Note: the PDK is modified. The flow below ran on ASAP7 with modified .lib files, in which the cells' delays, pin capacitances and power were randomly rescaled. The results are therefore not those of the original ASAP7. The other PDK files (.lef, .gds, wire RC) are unchanged.

## config.mk

```make
export PLATFORM = asap7
export DESIGN_NAME = div48by24_seq
export DESIGN_NICKNAME = d
export VERILOG_FILES = /design/src/rtl/div_pkg.sv /design/src/rtl/sub_w1bit.sv /design/src/rtl/div48by24_seq.sv
export SDC_FILE = /design/constraint.sdc
export NUM_CORES = 1
export LEC_CHECK = 0
export ABC_AREA = 0
export BUFFER_PORTS_ARGS = -buffer_cell BUFx2_ASAP7_75t_R
export CAP_MARGIN = 20
export CORE_MARGIN = 1
export CORE_UTILIZATION = 37
export CORNER = WC
export DETAILED_ROUTE_END_ITERATION = 8
export GPL_TIMING_DRIVEN = 0
export PLACE_DENSITY_LB_ADDON = 0.2
export SYNTH_ARGS = -nofsm -noshare
export SYNTH_HDL_FRONTEND = slang
export SYNTH_SLANG_ARGS = --single-unit
export WC_NLDM_LIB_FILES = /design/modified/asap7sc7p5t_AO_RVT_SS_nldm_211120.lib /design/modified/asap7sc7p5t_INVBUF_RVT_SS_nldm_220122.lib /design/modified/asap7sc7p5t_OA_RVT_SS_nldm_211120.lib /design/modified/asap7sc7p5t_SIMPLE_RVT_SS_nldm_211120.lib /design/modified/asap7sc7p5t_SEQ_RVT_SS_nldm_220123.lib
```

## constraint.sdc

```tcl
# times in ps, capacitances in fF
create_clock -name clk -period 780 [get_ports clk]
set_input_delay 78 -clock clk [delete_from_list [all_inputs] [get_ports clk]]
set_output_delay 78 -clock clk [all_outputs]
set_load 2 [all_outputs]
```

## src/rtl/div_pkg.sv

```systemverilog
// Shared types and defaults for the sequential 48/24 restoring divider.
package div_pkg;

  localparam int W_DEF = 24;
  localparam int CNT_W = $clog2(2 * W_DEF);

  typedef enum logic [1:0] {
    IDLE,
    RUN,
    DONE
  } div_state_t;

endpackage

```

## src/rtl/sub_w1bit.sv

```systemverilog
// (W+1)-bit subtractor; no_borrow doubles as the unsigned a >= b compare.
module sub_w1bit #(
  parameter int W = 24
) (
  input  logic [W:0] a,
  input  logic [W:0] b,
  output logic [W:0] diff,
  output logic       no_borrow
);

  logic borrow;

  assign {borrow, diff} = {1'b0, a} - {1'b0, b};
  assign no_borrow      = ~borrow;

endmodule

```

## src/rtl/div48by24_seq.sv

```systemverilog
// Sequential restoring divider, 2W-bit dividend by W-bit divisor, one quotient bit per clock.
// Optional sticky output (|remainder) enabled by defining DIV48BY24_STICKY_EN.
module div48by24_seq
  import div_pkg::*;
#(
  parameter int W = W_DEF
) (
  input  logic           clk,
  input  logic           rst_n,
  input  logic           start,
  input  logic [2*W-1:0] dividend,
  input  logic [W-1:0]   divisor,
  output logic           busy,
  output logic           done,
  output logic [2*W-1:0] quotient,
  output logic [W-1:0]   remainder,
`ifdef DIV48BY24_STICKY_EN
  output logic           sticky,
`endif
  output logic           div_by_zero
);

  localparam int CW = $clog2(2 * W);

  div_state_t     state_q, state_d;
  logic [2*W-1:0] q_q;
  logic [W-1:0]   d_q;
  logic [W-1:0]   r_q;
  logic [CW-1:0]  cnt_q;
  logic [2*W-1:0] quotient_q;
  logic [W-1:0]   remainder_q;
  logic           dbz_q;

  logic [W:0]     t;
  logic [W:0]     diff;
  logic           no_borrow;
  logic [W-1:0]   r_next;
  logic [2*W-1:0] q_next;
  logic           unused_diff_msb;

  assign t = {r_q, q_q[2*W-1]};

  sub_w1bit #(.W(W)) u_sub (
    .a         (t),
    .b         ({1'b0, d_q}),
    .diff      (diff),
    .no_borrow (no_borrow)
  );

  // When the subtraction is taken, T < 2D so the difference fits in W bits.
  assign unused_diff_msb = diff[W];
  assign r_next = no_borrow ? diff[W-1:0] : t[W-1:0];
  assign q_next = {q_q[2*W-2:0], no_borrow};

  always_ff @(posedge clk) begin
    if (!rst_n) state_q <= IDLE;
    else        state_q <= state_d;
  end

  always_comb begin
    state_d = state_q;
    case (state_q)
      IDLE:    if (start) state_d = (divisor == '0) ? DONE : RUN;
      RUN:     if (cnt_q == '0) state_d = DONE;
      DONE:    state_d = IDLE;
      default: state_d = IDLE;
    endcase
  end

  always_ff @(posedge clk) begin
    if (!rst_n) begin
      q_q         <= '0;
      d_q         <= '0;
      r_q         <= '0;
      cnt_q       <= '0;
      quotient_q  <= '0;
      remainder_q <= '0;
      dbz_q       <= 1'b0;
    end else begin
      case (state_q)
        IDLE: begin
          if (start) begin
            if (divisor != '0) begin
              q_q   <= dividend;
              d_q   <= divisor;
              r_q   <= '0;
              cnt_q <= CW'(2 * W - 1);
              dbz_q <= 1'b0;
            end else begin
              quotient_q  <= '1;
              remainder_q <= '0;
              dbz_q       <= 1'b1;
            end
          end
        end
        RUN: begin
          q_q   <= q_next;
          r_q   <= r_next;
          cnt_q <= cnt_q - 1'b1;
          if (cnt_q == '0) begin
            quotient_q  <= q_next;
            remainder_q <= r_next;
          end
        end
        default: ;
      endcase
    end
  end

`ifdef DIV48BY24_STICKY_EN
  logic sticky_q;

  always_ff @(posedge clk) begin
    if (!rst_n)
      sticky_q <= 1'b0;
    else if (state_q == IDLE && start && divisor == '0)
      sticky_q <= 1'b0;
    else if (state_q == RUN && cnt_q == '0)
      sticky_q <= |r_next;
  end

  assign sticky = sticky_q;
`endif

  assign busy        = (state_q != IDLE);
  assign done        = (state_q == DONE);
  assign quotient    = quotient_q;
  assign remainder   = remainder_q;
  assign div_by_zero = dbz_q;

endmodule

```

## asap7_excerpts/config.mk

```make
# Some lines of asap7/config.mk
# The design's config.mk overrides what is set with ?=.
export DONT_USE_CELLS          = *x1p*_ASAP7* *xp*_ASAP7*
export DONT_USE_CELLS          += SDF* ICG*
export MIN_ROUTING_LAYER       ?= M2
export MIN_CLK_ROUTING_LAYER   ?= M4
export MAX_ROUTING_LAYER       ?= M7
```

## asap7_excerpts/tech.lef

```lef
# Some lines of asap7/lef/asap7_tech_1x_201209.lef
LAYER M1
  TYPE ROUTING ;
  DIRECTION VERTICAL ;
  PITCH 0.036 ;
  WIDTH 0.018 ;
END M1
LAYER M2
  TYPE ROUTING ;
  DIRECTION HORIZONTAL ;
  WIDTH 0.018 ;
  PITCH 0.045 0.036 ;
END M2
LAYER M3
  TYPE ROUTING ;
  DIRECTION VERTICAL ;
  PITCH 0.036 ;
  WIDTH 0.018 ;
END M3
LAYER M4
  TYPE ROUTING ;
  DIRECTION HORIZONTAL ;
  PITCH 0.048 ;
  WIDTH 0.024 ;
END M4
LAYER M5
  TYPE ROUTING ;
  DIRECTION VERTICAL ;
  PITCH 0.048 ;
  WIDTH 0.024 ;
END M5
LAYER M6
  TYPE ROUTING ;
  DIRECTION HORIZONTAL ;
  PITCH 0.064 ;
  WIDTH 0.032 ;
END M6
LAYER M7
  TYPE ROUTING ;
  DIRECTION VERTICAL ;
  PITCH 0.064 ;
  WIDTH 0.032 ;
  TYPE ROUTING ;
  DIRECTION VERTICAL ;
END M7
# Some lines of asap7/lef/asap7sc7p5t_28_R_1x_220121a.lef
SITE asap7sc7p5t
  CLASS CORE ;
  SIZE 0.054 BY 0.270 ;
END asap7sc7p5t
```

## asap7_excerpts/setRC.tcl

```tcl
# Some lines of asap7/setRC.tcl
# kohm/um and fF/um, for estimates until the routed wires are extracted.
set_layer_rc -layer M2 -resistance 4.62311E-02 -capacitance 1.84542E-01
set_layer_rc -layer M3 -resistance 3.63251E-02 -capacitance 1.53955E-01
set_layer_rc -layer M4 -resistance 2.03083E-02 -capacitance 1.89434E-01
set_layer_rc -layer M5 -resistance 1.93005E-02 -capacitance 1.71593E-01
set_layer_rc -layer M6 -resistance 1.18619E-02 -capacitance 1.76146E-01
set_layer_rc -layer M7 -resistance 1.25311E-02 -capacitance 1.47030E-01
set_wire_rc -signal -resistance 3.23151E-02 -capacitance 1.73323E-01
set_wire_rc -clock -resistance 5.13971E-02 -capacitance 1.44549E-01
```

## asap7_excerpts/modified/cells.lib

```liberty
/* modified .lib: these are not the original PDK's values */
/* Excerpt of the modified library that the flow read. Cells: for some kinds of gate, the type with
   the most instances after synthesis of run 1. Some cells of the worst setup path after layout of
   run 1 are included. Some of that path's arcs have their delay table, with only the index points
   near the path's slews and loads. Where several tables fit an arc's edges, the slowest sets its
   delay; tables that set no delay on this path are left out. The other tables are samples, cut to
   their first index points. All files have the units and conditions of the first. Everything else
   is left out. */
/* /design/modified/asap7sc7p5t_AO_RVT_SS_nldm_211120.lib (modified) */
library (asap7sc7p5t_AO_RVT_SS_nldm_211120) {
  delay_model : table_lookup;
  capacitive_load_unit (1,ff);
  leakage_power_unit : "1pW";
  time_unit : "1ps";
  voltage_unit : "1V";
  input_threshold_pct_fall : 50;
  input_threshold_pct_rise : 50;
  nom_voltage : 0.63;
  output_threshold_pct_fall : 50;
  output_threshold_pct_rise : 50;
  slew_lower_threshold_pct_fall : 10;
  slew_lower_threshold_pct_rise : 10;
  slew_upper_threshold_pct_fall : 90;
  slew_upper_threshold_pct_rise : 90;
  lu_table_template (delay_template_7x7_x1) {
    variable_1 : input_net_transition;
    variable_2 : total_output_net_capacitance;
  }
  power_lut_template (power_template_7x7_x1) {
    variable_1 : input_transition_time;
    variable_2 : total_output_net_capacitance;
  }
  cell (AO32x1_ASAP7_75t_R) {
    area : 0.11664;
    pin (Y) {
      direction : output;
      function : "(A1 * A2 * A3) + (B1 * B2)";
      timing () {
        related_pin : "A2";
        timing_sense : positive_unate;
        timing_type : combinational;
        when : "(A1 * A3 * B1 * !B2)";
        cell_rise (delay_template_7x7_x1) {
          index_1 ("10, 20, 40");
          index_2 ("0.72, 1.44, 2.88");
          values ( \
            "18.7163, 21.9641, 27.6182", \
            "20.1155, 23.3596, 29.0134", \
            "22.824, 26.0809, 31.7387" \
          );
        }
      }
    }
    pin (A1) {
      direction : input;
      capacitance : 0.597732;
    }
    pin (A2) {
      direction : input;
      capacitance : 0.490053;
    }
    pin (A3) {
      direction : input;
      capacitance : 0.551877;
    }
    pin (B1) {
      direction : input;
      capacitance : 0.531702;
    }
    pin (B2) {
      direction : input;
      capacitance : 0.47756;
    }
  }
  cell (AOI211x1_ASAP7_75t_R) {
    area : 0.17496;
    leakage_power () {
      value : 1355.78;
    }
    pin (Y) {
      direction : output;
      function : "(!A1 * !B * !C) + (!A2 * !B * !C)";
      internal_power () {
        related_pin : "C";
        when : "(!A1 * !A2 * !B)";
        rise_power (power_template_7x7_x1) {
          index_1 ("5, 10");
          index_2 ("0.72, 1.44");
          values ( \
            "0.261337, 0.264135", \
            "0.255895, 0.259018" \
          );
        }
      }
    }
    pin (A1) {
      direction : input;
      capacitance : 0.973736;
    }
    pin (A2) {
      direction : input;
      capacitance : 1.07886;
    }
    pin (B) {
      direction : input;
      capacitance : 1.04975;
    }
    pin (C) {
      direction : input;
      capacitance : 1.15764;
    }
  }
}
/* /design/modified/asap7sc7p5t_INVBUF_RVT_SS_nldm_220122.lib (modified) */
library (asap7sc7p5t_INVBUF_RVT_SS_nldm_211120) {
  lu_table_template (delay_template_7x7_x1) {
    variable_1 : input_net_transition;
    variable_2 : total_output_net_capacitance;
  }
  cell (BUFx2_ASAP7_75t_R) {
    area : 0.0729;
    leakage_power () {
      value : 1640.73;
    }
    pin (Y) {
      direction : output;
      function : "A";
    }
    pin (A) {
      direction : input;
      capacitance : 0.572345;
    }
  }
  cell (BUFx6f_ASAP7_75t_R) {
    area : 0.1458;
    pin (Y) {
      direction : output;
      function : "A";
      timing () {
        related_pin : "A";
        timing_sense : positive_unate;
        timing_type : combinational;
        cell_rise (delay_template_7x7_x1) {
          index_1 ("20, 40, 80");
          index_2 ("5.76, 11.52, 23.04");
          values ( \
            "21.4895, 26.2873, 35.4335", \
            "26.2164, 31.0833, 40.223", \
            "33.0408, 37.9768, 47.1524" \
          );
        }
      }
    }
    pin (A) {
      direction : input;
      capacitance : 1.26474;
    }
  }
  cell (INVx1_ASAP7_75t_R) {
    area : 0.04374;
    leakage_power () {
      value : 346.507;
    }
    pin (Y) {
      direction : output;
      function : "!A";
      timing () {
        related_pin : "A";
        timing_sense : negative_unate;
        timing_type : combinational;
        cell_rise (delay_template_7x7_x1) {
          index_1 ("5, 10");
          index_2 ("0.72, 1.44");
          values ( \
            "9.04179, 13.3072", \
            "10.652, 14.9468" \
          );
        }
      }
    }
    pin (A) {
      direction : input;
      capacitance : 0.885512;
    }
  }
}
/* /design/modified/asap7sc7p5t_OA_RVT_SS_nldm_211120.lib (modified) */
library (asap7sc7p5t_OA_RVT_SS_nldm_211120) {
  lu_table_template (delay_template_7x7_x1) {
    variable_1 : input_net_transition;
    variable_2 : total_output_net_capacitance;
  }
  power_lut_template (power_template_7x7_x1) {
    variable_1 : input_transition_time;
    variable_2 : total_output_net_capacitance;
  }
  cell (OA211x2_ASAP7_75t_R) {
    area : 0.11664;
    leakage_power () {
      value : 1728.43;
    }
    pin (Y) {
      direction : output;
      function : "(A1 * B * C) + (A2 * B * C)";
      internal_power () {
        related_pin : "C";
        when : "(!A1 * A2 * B)";
        rise_power (power_template_7x7_x1) {
          index_1 ("5, 10");
          index_2 ("1.44, 2.88");
          values ( \
            "0.23361, 0.239732", \
            "0.232512, 0.238652" \
          );
        }
      }
    }
    pin (A1) {
      direction : input;
      capacitance : 0.687827;
    }
    pin (A2) {
      direction : input;
      capacitance : 0.731733;
    }
    pin (B) {
      direction : input;
      capacitance : 0.554712;
    }
    pin (C) {
      direction : input;
      capacitance : 0.570237;
    }
  }
  cell (OAI21x1_ASAP7_75t_R) {
    area : 0.11664;
    pin (Y) {
      direction : output;
      function : "(!A1 * !A2) + (!B)";
      timing () {
        related_pin : "A2";
        timing_sense : negative_unate;
        timing_type : combinational;
        cell_fall (delay_template_7x7_x1) {
          index_1 ("40, 80");
          index_2 ("5.76, 11.52");
          values ( \
            "30.2131, 47.9516", \
            "37.4149, 55.6622" \
          );
        }
      }
    }
    pin (A1) {
      direction : input;
      capacitance : 1.56292;
    }
    pin (A2) {
      direction : input;
      capacitance : 1.32904;
    }
    pin (B) {
      direction : input;
      capacitance : 1.77469;
    }
  }
}
/* /design/modified/asap7sc7p5t_SIMPLE_RVT_SS_nldm_211120.lib (modified) */
library (asap7sc7p5t_SIMPLE_RVT_SS_nldm_211120) {
  lu_table_template (delay_template_7x7_x1) {
    variable_1 : input_net_transition;
    variable_2 : total_output_net_capacitance;
  }
  cell (AND2x2_ASAP7_75t_R) {
    area : 0.08748;
    leakage_power () {
      value : 1468;
    }
    pin (Y) {
      direction : output;
      function : "(A * B)";
      timing () {
        related_pin : "B";
        timing_sense : positive_unate;
        timing_type : combinational;
        cell_rise (delay_template_7x7_x1) {
          index_1 ("40, 80");
          index_2 ("2.88, 5.76");
          values ( \
            "26.8787, 32.8746", \
            "32.5072, 38.618" \
          );
        }
      }
    }
    pin (A) {
      direction : input;
      capacitance : 0.644394;
    }
    pin (B) {
      direction : input;
      capacitance : 0.706159;
    }
  }
  cell (MAJx2_ASAP7_75t_R) {
    area : 0.13122;
    leakage_power () {
      value : 1748.92;
    }
    pin (Y) {
      direction : output;
      function : "(A * B) + (A * C) + (B * C)";
      timing () {
        related_pin : "A";
        timing_sense : positive_unate;
        timing_type : combinational;
        cell_rise (delay_template_7x7_x1) {
          index_1 ("5, 10");
          index_2 ("1.44, 2.88, 5.76");
          values ( \
            "22.5141, 26.6956, 33.9369", \
            "23.5971, 27.767, 35.0171" \
          );
        }
      }
    }
    pin (A) {
      direction : input;
      capacitance : 0.700409;
    }
    pin (B) {
      direction : input;
      capacitance : 1.31825;
    }
    pin (C) {
      direction : input;
      capacitance : 1.1121;
    }
  }
  cell (NAND2x1_ASAP7_75t_R) {
    area : 0.08748;
    leakage_power () {
      value : 795.522;
    }
    pin (Y) {
      direction : output;
      function : "(!A) + (!B)";
    }
    pin (A) {
      direction : input;
      capacitance : 1.05438;
    }
    pin (B) {
      direction : input;
      capacitance : 1.05387;
    }
  }
  cell (NAND2x2_ASAP7_75t_R) {
    area : 0.1458;
    pin (Y) {
      direction : output;
      function : "(!A) + (!B)";
      timing () {
        related_pin : "B";
        timing_sense : negative_unate;
        timing_type : combinational;
        cell_rise (delay_template_7x7_x1) {
          index_1 ("40, 80");
          index_2 ("1.44, 2.88, 5.76");
          values ( \
            "18.8477, 23.9578, 31.9827", \
            "25.1341, 31.9964, 42.8055" \
          );
        }
      }
    }
    pin (A) {
      direction : input;
      capacitance : 2.04199;
    }
    pin (B) {
      direction : input;
      capacitance : 2.17848;
    }
  }
  cell (NOR2x1_ASAP7_75t_R) {
    area : 0.08748;
    leakage_power () {
      value : 730.366;
    }
    pin (Y) {
      direction : output;
      function : "(!A * !B)";
      timing () {
        related_pin : "A";
        timing_sense : negative_unate;
        timing_type : combinational;
        cell_rise (delay_template_7x7_x1) {
          index_1 ("5, 10, 20");
          index_2 ("0.72, 1.44");
          values ( \
            "11.7135, 15.6196", \
            "13.0845, 17.0196", \
            "15.4578, 19.4223" \
          );
        }
      }
    }
    pin (A) {
      direction : input;
      capacitance : 1.3727;
    }
    pin (B) {
      direction : input;
      capacitance : 1.39525;
    }
  }
  cell (OR3x1_ASAP7_75t_R) {
    area : 0.08748;
    leakage_power () {
      value : 1201.74;
    }
    pin (Y) {
      direction : output;
      function : "(A) + (B) + (C)";
      timing () {
        related_pin : "A";
        timing_sense : positive_unate;
        timing_type : combinational;
        cell_rise (delay_template_7x7_x1) {
          index_1 ("5, 10");
          index_2 ("0.72, 1.44, 2.88");
          values ( \
            "11.358, 14.2353, 19.749", \
            "12.3876, 15.2792, 20.8188" \
          );
        }
      }
    }
    pin (A) {
      direction : input;
      capacitance : 0.626064;
    }
    pin (B) {
      direction : input;
      capacitance : 0.582429;
    }
    pin (C) {
      direction : input;
      capacitance : 0.583023;
    }
  }
  cell (XNOR2x1_ASAP7_75t_R) {
    area : 0.17496;
    pin (Y) {
      direction : output;
      function : "(A * B) + (!A * !B)";
      timing () {
        related_pin : "B";
        timing_sense : positive_unate;
        timing_type : combinational;
        when : "A";
        cell_rise (delay_template_7x7_x1) {
          index_1 ("80, 160");
          index_2 ("0.72, 1.44, 2.88, 5.76");
          values ( \
            "44.6444, 48.0498, 53.8927, 64.2199", \
            "56.0701, 59.6733, 65.7937, 76.266" \
          );
        }
      }
    }
    pin (A) {
      direction : input;
      capacitance : 1.49062;
    }
    pin (B) {
      direction : input;
      capacitance : 1.50005;
    }
  }
  cell (XNOR2x2_ASAP7_75t_R) {
    area : 0.16038;
    leakage_power () {
      value : 1607.18;
    }
    pin (Y) {
      direction : output;
      function : "(A * B) + (!A * !B)";
    }
    pin (A) {
      direction : input;
      capacitance : 0.965344;
    }
    pin (B) {
      direction : input;
      capacitance : 0.918906;
    }
  }
}
/* /design/modified/asap7sc7p5t_SEQ_RVT_SS_nldm_220123.lib (modified) */
library (asap7sc7p5t_SEQ_RVT_SS_nldm_220123) {
  lu_table_template (delay_template_7x7) {
    variable_1 : input_net_transition;
    variable_2 : total_output_net_capacitance;
  }
  power_lut_template (passive_power_template_7x1) {
    variable_1 : input_transition_time;
  }
  cell (DFFHQNx1_ASAP7_75t_R) {
    area : 0.2916;
    leakage_power () {
      value : 3053.79;
    }
    pin (QN) {
      direction : output;
      function : "IQN";
      timing () {
        related_pin : "CLK";
        timing_sense : non_unate;
        timing_type : rising_edge;
        cell_rise (delay_template_7x7) {
          index_1 ("10, 20, 40, 80");
          index_2 ("2.88, 5.76, 11.52");
          values ( \
            "66.3238, 81.7323, 109.474", \
            "69.0033, 84.4179, 112.154", \
            "73.9658, 89.3775, 117.117", \
            "81.5308, 96.944, 124.677" \
          );
        }
      }
    }
    pin (CLK) {
      direction : input;
      capacitance : 0.553831;
      internal_power () {
        when : "(!D * !QN)";
        fall_power (passive_power_template_7x1) {
          index_1 ("5, 10, 20");
          values ( \
            "0.415198, 0.413263, 0.409494" \
          );
        }
      }
    }
    pin (D) {
      direction : input;
      capacitance : 0.65066;
    }
    ff (IQN,IQNN) {
      clocked_on : "CLK";
      next_state : "!D";
    }
  }
}
```

Results with the modified .lib:
* Cells and area after synthesis of run 1, for the excerpt's cell types
** Cells by type
- DFFHQNx1 :: count 177, area of all instances 51.613 um^2
- INVx1 :: count 166, area of all instances 7.261 um^2
- OA211x2 :: count 133, area of all instances 15.513 um^2
- NAND2x1 :: count 83, area of all instances 7.261 um^2
- BUFx2 :: count 65, area of all instances 4.738 um^2
- AOI211x1 :: count 60, area of all instances 10.498 um^2
- AND2x2 :: count 55, area of all instances 4.811 um^2
- OR3x1 :: count 52, area of all instances 4.549 um^2
- XNOR2x2 :: count 25, area of all instances 4.010 um^2
- BUFx6f :: count 12, area of all instances 1.750 um^2
- XNOR2x1 :: count 11, area of all instances 1.925 um^2
- MAJx2 :: count 11, area of all instances 1.443 um^2
- AO32x1 :: count 11, area of all instances 1.283 um^2
- OAI21x1 :: count 10, area of all instances 1.166 um^2
- NOR2x1 :: count 6, area of all instances 0.525 um^2
- NAND2x2 :: count 1, area of all instances 0.146 um^2
- other types (30) :: count 248, area of all instances 30.122 um^2
- total :: count 1126, area of all instances 148.614 um^2

* Worst setup path after layout of run 1, arc by arc
Extracted parasitics: loads include the wires, and delays are computed at the effective capacitance, not at the whole load.
** Start of the path
- Kind :: reg2reg
- Clock arrival at the launching flip-flop :: 96.0 ps
** Arc by arc
- DFFHQNx1 :: arc CLK->QN, transitions rise->rise, wire delay to the input 0.0 ps, slew at the input 21.3 ps, fanout 6, load 6.60 fF, arc delay 88.2 ps, arrival at the output 184.3 ps
- XNOR2x1 :: arc B->Y, transitions rise->rise, wire delay to the input 1.4 ps, slew at the input 82.1 ps, fanout 2, load 1.58 fF, arc delay 48.9 ps, arrival at the output 234.6 ps
- AND2x2 :: arc B->Y, transitions rise->rise, wire delay to the input 0.1 ps, slew at the input 44.7 ps, fanout 4, load 3.93 fF, arc delay 29.4 ps, arrival at the output 264.1 ps
- AO32x1 :: arc A2->Y, transitions rise->rise, wire delay to the input 0.2 ps, slew at the input 22.4 ps, fanout 2, load 2.19 fF, arc delay 26.5 ps, arrival at the output 290.8 ps
- AO31x2 :: arc B->Y, transitions rise->rise, wire delay to the input 0.3 ps, slew at the input 23.0 ps, fanout 1, load 0.80 fF, arc delay 19.8 ps, arrival at the output 310.9 ps
- AO221x1 :: arc B2->Y, transitions rise->rise, wire delay to the input 0.1 ps, slew at the input 8.8 ps, fanout 4, load 5.29 fF, arc delay 35.7 ps, arrival at the output 346.6 ps
- OAI21x1 :: arc A2->Y, transitions rise->fall, wire delay to the input 1.4 ps, slew at the input 48.5 ps, fanout 10, load 10.42 fF, arc delay 44.9 ps, arrival at the output 393.0 ps
- NAND2x2 :: arc B->Y, transitions fall->rise, wire delay to the input 1.9 ps, slew at the input 79.4 ps, fanout 2, load 2.62 fF, arc delay 30.6 ps, arrival at the output 425.5 ps
- BUFx6f :: arc A->Y, transitions rise->rise, wire delay to the input 0.2 ps, slew at the input 36.6 ps, fanout 10, load 11.42 fF, arc delay 28.5 ps, arrival at the output 454.2 ps
- AND3x2 :: arc B->Y, transitions rise->rise, wire delay to the input 3.4 ps, slew at the input 27.8 ps, fanout 2, load 3.01 fF, arc delay 31.9 ps, arrival at the output 489.5 ps
- OA31x2 :: arc A2->Y, transitions rise->rise, wire delay to the input 0.2 ps, slew at the input 20.7 ps, fanout 1, load 0.72 fF, arc delay 27.7 ps, arrival at the output 517.4 ps
** End of the path
- Arrival :: 517.4 ps
- Data required time :: 857.8 ps
- Slack :: 340.3 ps

Results with the modified .lib:
==> results of run 1 <==
==> kinds of logic after synthesis <==
family                     share of synthesized area, %
adders and majority gates                         1.109
AOI/OAI and AO/OA                                 33.96
and+or+nand+nor                                   15.44
buffers and inverters                             10.33
xor gates and xnor gates                          4.425
DFF                                               34.73
==> power by group through the flow <==
stage	clock, uW	sequential [uW]	combinational (uW)
4_1_cts	189	259	358
3_5_place_dp	0	265	356
2_1_floorplan	0	262	308
5_1_grt	196	261	370
3_3_place_gp	0	265	356
6_report	187	259	356
==> Yosys cell counts, types with 2 or more instances <==
master,count
AOI211x1,60
OA21x2,71
INVx2,2
AO22x1,16
AND3x1,18
INVx1,166
OA211x2,133
AND3x2,8
OR5x1,3
BUFx4f,6
XNOR2x2,25
OA31x2,25
MAJx2,11
BUFx6f,12
NOR3x1,4
AOI21x1,5
NOR2x1,6
AO31x2,4
AO211x2,2
OR3x1,52
XNOR2x1,11
BUFx2,65
AO32x1,11
OR2x2,12
XOR2x2,4
BUFx3,6
AND2x2,55
OAI21x1,10
NAND2x1,83
AO221x1,6
DFFHQNx1,177
AO21x1,40
OR4x1,4
==> metal layers <==
| metal | track usage (%) | up-vias | part of all wire (%) |
|---|---|---|---|
| M1 | - | 4231 | - |
| M2 | 21.26 | 5972 | 43 |
| M3 | 17.78 | 466 | 47 |
| M4 | 2.328 | 88 | 7.2 |
| M5 | 2.327 | 0 | 2.6 |
| M6 | 0 | 0 | 0 |
| M7 | 0 | - | 0 |
==> metrics by stage <==
step	instance area, um^2	hold WS [ps]	worst slack, ps	power, uW
3_5_place_dp	163.7	63.38	312.8	621.3
3_3_place_gp	163.7	63.63	311.4	621.2
5_1_grt	168.5	10.59	327.6	827.6
6_report	168.5	18.29	340.3	802.0
4_1_cts	168.5	15.36	345.6	806.4
2_1_floorplan	148.6	61.65	382.5	570.1
==> cell type report <==
cell class	count	share of cell area, %
plain buffers	90	4.733
clock buffers	23	2.423
clock inverters	9	0.4499
inverters	168	4.378
multi-input cells	691	48.46
flip-flops and latches	177	30.63
well taps	146	2.527
repair buffers	148	6.403
==> worst paths after layout <==
kind,from,end,slack (ps),depth (start not counted)
min reg2reg,q_q[29],q_q[29],63,1
min,divisor[11],d_q[11],18,2
max,d_q[11],remainder[15],340,10
max reg2reg,d_q[11],remainder[15],340,10
==> state kept, by name, summed over array words and instances (netlist names) <==
name / count
r_q: 24
div_by_zero: 1
cnt_q: 6
remainder: 24
state_q: 2
d_q: 24
q_q: 48
quotient: 48
==> cells in the final DEF (no fill, tap or decap), drive strengths merged <==
master  synthesis  layout
BUF            90     261
DFFHQN        177     177
INV           168     177
OA211         133     133
NAND2          84      84
OA21           71      71
AOI211         60      60
AND2           56      56
OR3            53      53
AO21           40      40
XNOR2          36      36
AND3           26      26
OA31           25      25
AO22           16      16
OR2            13      13
MAJ            11      11
AO32           11      11
OAI21          10      10
AO221           6       6
NOR2            6       6
AOI21           5       5
NOR3            5       5
OR4             4       4
AO31            4       4
XOR2            4       4
OR5             3       3
AO211           2       2
OA222           1       1
AOI22           1       1
AND4            1       1
OA22            1       1
OAI22           1       1
OA221           1       1
FA              1       1
==> flow_summary.yaml, run 1 <==
status:
  status: "completed"
routing:
  routedWlPerCell_um: 2.486
  dr.pass1.iters: 4
  viasPerCell: 7.408
  m2_length_um: 1542
  drt_iter0_drc: 210
  antenna_left: 0
  dr_total_vias: 10757
  routed-wl-m4_um: 260
  totalWireLength_um: 3609
  drc: 0
  wl_m3_um: 1710
cts:
  cts_resized: 0
  cts_tree: "done"
  path_clk_slew_ps: 21
  htree_levels: 4
  clock-sinks: 177
  postCtsSetupRepairBufs: 0
  clk_path_buf_depth: 2
  cts-root-buf: "BUFx4"
  cts_buffers: 17
  cts-hold-fix-buffers: 0
  clk_latency_ps: 96
layout:
  fin_cells: 1452
  layout-drive-gt1-share_pct: 48.24
  diodes: 0
  nets: 1369
  fin_util_pct: 42.79
  multiInputGateArea_um2: 81.65
  nFillCells: 2049
  syn2layout_area_growth_pct: 13.38
  regArea_um2: 51.61
power_and_ir_drop:
  combPwrFrac_pct: 44.4
  switchingPower_uw: 291.8
  power_leakage_uw: 1.655
  clkPwrFrac_pct: 23.3
  p_per_area_mw_per_mm2: 4760
  internal_power_uw: 508.6
  peakVddDrop_v: 0.001755
  p_seq_share_pct: 32.3
  swShare_pct: 36.38
synth:
  synth_async_sr_flop_share_pct: 0
  synth_ff_type: "DFFHQNx1"
  synthTopCellsByArea: "DFFHQNx1 35%, OA211x2 10%, AOI211x1 7.1%"
  syn_avg_cell_area_um2: 0.1320
  yosys.area.top_type: "DFFHQNx1"
  postSynthCellCount: 1126
  syn_nets: 1202
  ys_types: 46
  synth_top_area_share_pct: 34.73
  yosys_warnings: 1
  synth-seq-area-share_pct: 34.73
  syn_area_um2: 148.6
  ys_ff_latch: 177
placement:
  globalplace.congestion: 0.5703
  dp_cells: 1420
  hpwlAfterDp_um: 2772
  port-buffer-count: 148
timing:
  hold_viol: 0
  max_slew_margin_pct: 61.77
  rsz0062_at_grt: "no"
  tns_ps: 0
  setup_viol: 0
  clock.fmax_mhz: 2275
  fin_crit_sh_pct: 56.37
  final.setup_skew_ps: 8.064
  drv_slew: 0
  worstMarginPinSlew_ps: 122.3
  finalCriticalPeriod_ps: 439.7
global_route:
  grt_pass1_wl_um: 5416
  grt_pass1_vias: 9871
  grt_max_degree: 17
  grt.overflow.total: 0
  grt_usage_pct: 8.978
floorplanning:
  die_height_um: 22.04
  core_um2: 393.8
  ios: 150
  die-area_um2: 485.8
  rows: 73
  die_w_um: 22.04
  start_util_pct: 37.74
worst_setup_path:
  crit_buf_inv: 1
  crit_required_ps: 858
  critPathMaxFanout: 10
  worst_setup_path_end_kind: "flop"
  cpLargestDelayFamily: "compound AO/OA/AOI/OAI gates"
  worstPathCellList: "XNOR2x1 > AND2x2 > AO32x1 > AO31x2 > AO221x1 > OAI21x1 > NAND2x2 > BUFx6f > AND3x2 > OA31x2"
  critPathLaunchType: "flop"
  slowest_delay_ps: 88
  cp_data_arrival_time_ps: 517
  crit_type: "flop to flop"
  critPathSlowestCell: "DFFHQNx1"
job:
  maxCapViolations: 0
hold_path:
  hold_class: "input pin to flop"
No activity file was read; power rests on OpenSTA's default activity.
==> run 2: changes to the inputs <==
- clock period: 780 -> 416 ps (I/O delays scaled with it)
Results with the modified .lib:
==> run 2 against run 1 <==
Compared with the run above:
- first-iteration DRC count shrank 13%
- count of clock-buffer cells in the layout did not move
- clock power increased by 87%
- register-to-register slack worse by 330 ps
- flip-flop and latch count unchanged
- power grew 90%
- worst hold slack got worse by 9.6 ps
- critical path depth increased by 1
- sequential share of layout area is 1.5 points lower
==> flow_summary.yaml, run 2 (synthesis results as in run 1) <==
timing:
  final.setup_skew_ps: 8.376
  rsz0062_at_grt: "no"
  drv_slew: 0
  fin_crit_sh_pct: 98.03
  finalCriticalPeriod_ps: 407.8
  clock.fmax_mhz: 2452
  max_slew_margin_pct: 71.11
  hold_viol: 0
  worstMarginPinSlew_ps: 92.44
  setup_viol: 0
placement:
  port-buffer-count: 148
  hpwlAfterDp_um: 2772
  globalplace.congestion: 0.5703
floorplanning:
  ios: 150
  rows: 73
  start_util_pct: 37.74
  core_um2: 393.8
  die_height_um: 22.04
  die_w_um: 22.04
  die-area_um2: 485.8
cts:
  htree_levels: 4
  cts_buffers: 17
  clock-sinks: 177
  path_clk_slew_ps: 21
  clk_latency_ps: 97
  cts_tree: "done"
  cts-root-buf: "BUFx4"
  clk_path_buf_depth: 2
routing:
  drt_iter0_drc: 182
  viasPerCell: 7.119
  dr.pass1.iters: 4
  drc: 0
  totalWireLength_um: 3667
  antenna_left: 0
  dr_total_vias: 11162
  routedWlPerCell_um: 2.339
worst_setup_path:
  crit_required_ps: 496
  r2r-start: "q_q[47]"
  rrSetupSlack_ps: 8
  critPathMaxFanout: 10
  rr_endpoint: "remainder[9]"
  critPathLaunchType: "flop"
  cp_data_arrival_time_ps: 488
  crit_type: "flop to flop"
  worst_setup_path_end_kind: "flop"
  ff2ff_path_depth: 11
hold_path:
  whs_path_depth: 4
  hold_end: "q_q[0]"
  worstHoldStart: "dividend[0]"
  hold_class: "input pin to flop"
job:
  maxCapViolations: 0
status:
  status: "completed"
layout:
  fin_util_pct: 45.01
  most-common-layout-cells: "326 x BUFx2, 175 x DFFHQNx1, 164 x INVx1"
  layout-drive-gt1-share_pct: 53.16
  nets: 1485
  diodes: 0
  syn2layout_area_growth_pct: 19.26
  final_common_cell: "BUFx2"
global_route:
  grt_pass1_wl_um: 5535
  grt.overflow.total: 0
  grt_max_degree: 17
  grt_pass1_vias: 10330
  grt_usage_pct: 9.112
power_and_ir_drop:
  power_leakage_uw: 1.766
  peakVddDrop_v: 0.003317
  total_power_uw: 1524
  p_per_area_mw_per_mm2: 8599
## run 2: timing repair
action,in CTS,in global routing
hold buffers,86,10
setup endpoints to repair,46,40
endpoints found under the hold margin,72,10
pin swaps,2,5
resized for setup,5,6
setup buffers,6,14
## run 2: layout make-up
cell class,count,area (um^2)
multi-input cells,691,81.78
fillers,2024,216.6
flip-flops and latches,177,51.64
repair buffers,264,19.32
well taps,146,4.257
plain buffers,90,7.990
inverters,168,7.407
clock inverters,9,0.7582
clock buffers,23,4.082
## run 2: power by group
part / switching (uW) / leakage (uW) / internal, uW
registers: 42.8 / 0.474 / 441
logic: 326 / 1.22 / 363
clock network: 184 / 0.0771 / 166
## run 2: how the worst max path moves through the flow
stage / to / from / slack, ps / cells past startpoint
after global placement: remainder[9] / d_q[11] / -18 / 10
after global routing: r_q[9] / r_q[7] / 0.2 / 9
after CTS: remainder[9] / d_q[9] / 0.09 / 10
final: remainder[9] / q_q[47] / 8 / 11
after detailed placement: remainder[19] / d_q[11] / -15 / 10
after floorplan: remainder[22] / d_q[0] / 18 / 11
## run 2: worst max-delay path: stages, from the launching register on
cell	delay, ps
DFFHQNx1	71
BUFx3	25
INVx1	13
OA222x2	36
OA31x2	29
OA211x2	43
AND2x4	22
OA21x2	34
OR2x6	28
BUFx12f	21
AOI211x1	25
OA31x2	34
## run 2: routing by layer
metal / global-route usage (%) / wire length, um / up-vias
M4: 2.224 / 281 / 86
M3: 18.40 / 1762 / 506
M7: 0 / 0 / -
M1: - / - / 4462
M2: 21.42 / 1538 / 6108
M6: 0 / 0 / 0
M5: 2.202 / 85 / 0
## run 2: per-stage QoR
stage	area, um^2	TNS (ps)	hold slack (ps)	setup slack (ps)	std cells
finish	177.2	0	8.731	8.201	1568
global route	177.2	0	2.298	0.1882	1568
CTS	175.4	0	0.09025	0.08965	1544
detailed placement	163.7	-351.0	63.38	-15.26	1420
global placement	163.7	-388.6	63.63	-17.57	1420
floorplan	148.6	0	61.65	18.49	1126
==> run 3: changes to the inputs <==
- CORE_UTILIZATION: 37 -> 50
Results with the modified .lib:
==> run 3 against run 2 <==
Compared with the run above:
- worst hold slack got worse by 3.1 ps
- count of clock-buffer cells in the layout fell by 5
- worst setup slack got worse by 0.76 ps
- die area fell by 24%
- combinational power barely moved
- critical path type unchanged
==> flow_summary.yaml, run 3 (synthesis results as in run 1) <==
layout:
  most-common-layout-cells: "322 x BUFx2, 175 x DFFHQNx1, 166 x INVx1"
  nFillCells: 1525
  layout-drive-gt1-share_pct: 52.85
  syn2layout_area_growth_pct: 19.74
  final_common_cell: "BUFx2"
  fin_area_um2: 177.9
  fin_cells: 1545
  diodes: 0
  fin_util_pct: 60.92
  nets: 1482
cts:
  cts-root-buf: "BUFx4"
  clock-sinks: 177
  cts_tree: "done"
  path_clk_slew_ps: 23
  clk_latency_ps: 95
  htree_levels: 4
  cts_buffers: 17
  clk_path_buf_depth: 2
worst_setup_path:
  worstPathCellList: "XNOR2x1 > AND2x2 > AO32x1 > AO31x2 > AO221x1 > OA21x2 > OR2x6 > BUFx12f > AOI211x1 > OA31x2"
  cp_data_arrival_time_ps: 485
  critPathLaunchType: "flop"
  critPathSlowestCell: "DFFHQNx2"
  critPathMaxFanout: 10
  crit_type: "flop to flop"
  worst_setup_path_end_kind: "flop"
  cpLargestDelayFamily: "compound AO/OA/AOI/OAI gates"
  crit_buf_inv: 1
  slowest_delay_ps: 82
  crit_required_ps: 493
power_and_ir_drop:
  switchingPower_uw: 594.5
  swShare_pct: 37.88
  power_leakage_uw: 1.762
  p_per_area_mw_per_mm2: 8818
  peakVddDrop_v: 0.003510
  clkPwrFrac_pct: 25.3
  combPwrFrac_pct: 43.9
  internal_power_uw: 973.0
  p_seq_share_pct: 30.8
timing:
  setup_slack_ps: 7.445
  setup_viol: 0
  tns_ps: 0
  fin_crit_sh_pct: 98.21
  finalCriticalPeriod_ps: 408.6
  drv_slew: 0
  max_slew_margin_pct: 71.88
  final.setup_skew_ps: 8.450
  worstMarginPinSlew_ps: 89.99
  hold_viol: 0
  clock.fmax_mhz: 2448
routing:
  dr_total_vias: 11320
  routedWlPerCell_um: 2.206
  drc: 0
  wl_m3_um: 1675
  dr.pass1.iters: 4
  antenna_left: 0
  drt_iter0_drc: 191
  totalWireLength_um: 3409
  routed-wl-m4_um: 300
  m2_length_um: 1353
  viasPerCell: 7.327
placement:
  dp_cells: 1400
  port-buffer-count: 148
  pre_cts_ws_ps: -9.598
  globalplace.congestion: 0.5738
  dpl_cell_area_um2: 163.1
  hpwlAfterDp_um: 2507
floorplanning:
  core_um2: 292.1
  start_util_pct: 50.88
  die-area_um2: 370.2
  rows: 63
  die_height_um: 19.24
  ios: 150
  die_w_um: 19.24
global_route:
  grt_pass1_wl_um: 5207
  grt_usage_pct: 11.02
  grt_pass1_vias: 10244
  grt.overflow.total: 0
  grt_max_degree: 21
status:
  status: "completed"
job:
  maxCapViolations: 0
hold_path:
  hold_class: "input pin to flop"
-- run 3: power by group through the flow --
stage,clock network [uW],registers [uW],logic [uW]
floorplan,0,491,576
global placement,0,496,661
detailed placement,0,496,663
CTS,398,483,680
global route,410,486,715
finish,397,483,689
-- run 3: path summary, 6_finish.rpt --
check              start       endpoint  slack, ps  cells past startpoint
max              d_q[11]  remainder[20]          7                     10
min          divisor[14]        d_q[14]          6                      3
max reg2reg      d_q[11]  remainder[20]          7                     10
min reg2reg      q_q[15]        q_q[15]         64                      1
-- run 3: through the flow --
step / total power [uW] / hold slack [ps]
after detailed placement: 1160 / 63.45
after floorplan: 1068 / 61.65
final: 1569 / 5.645
after global routing: 1610 / 0.5474
after CTS: 1562 / 0.1181
after global placement: 1157 / 63.32
-- run 3: metal layers --
metal	global-route usage [%]	vias up	share of wire (%)
M7	0	-	0
M6	0	0	0
M5	2.333	0	2.3
M4	2.552	88	8.8
M3	23.00	620	49
M2	25.54	6155	40
M1	-	4457	-
-- run 3: repair_timing --
item / CTS / global route
setup endpoints to repair: 24 / 30
resized for setup: 4 / 3
hold buffers: 73 / 19
pin swaps: 1 / 8
endpoints found under the hold margin: 72 / 19
setup buffers: 10 / 11
-- run 3: layout make-up --
cell class                 instances  area [um^2]  share of cell area (%)
inverter                         168        7.377                   4.146
clock inverter                    14        2.945                   1.655
multi-input combinational        691        81.76                   45.95
sequential                       177        51.64                   29.02
tap                              126        3.674                   2.065
clock buffer                      18        3.485                   1.958
buffer                            90        7.975                   4.482
timing repair buffer             261        19.09                   10.73
-- run 3: tightest hold or removal path: stages --
cell and delay, ps:
BUFx2 17, BUFx2 21, OA211x2 34
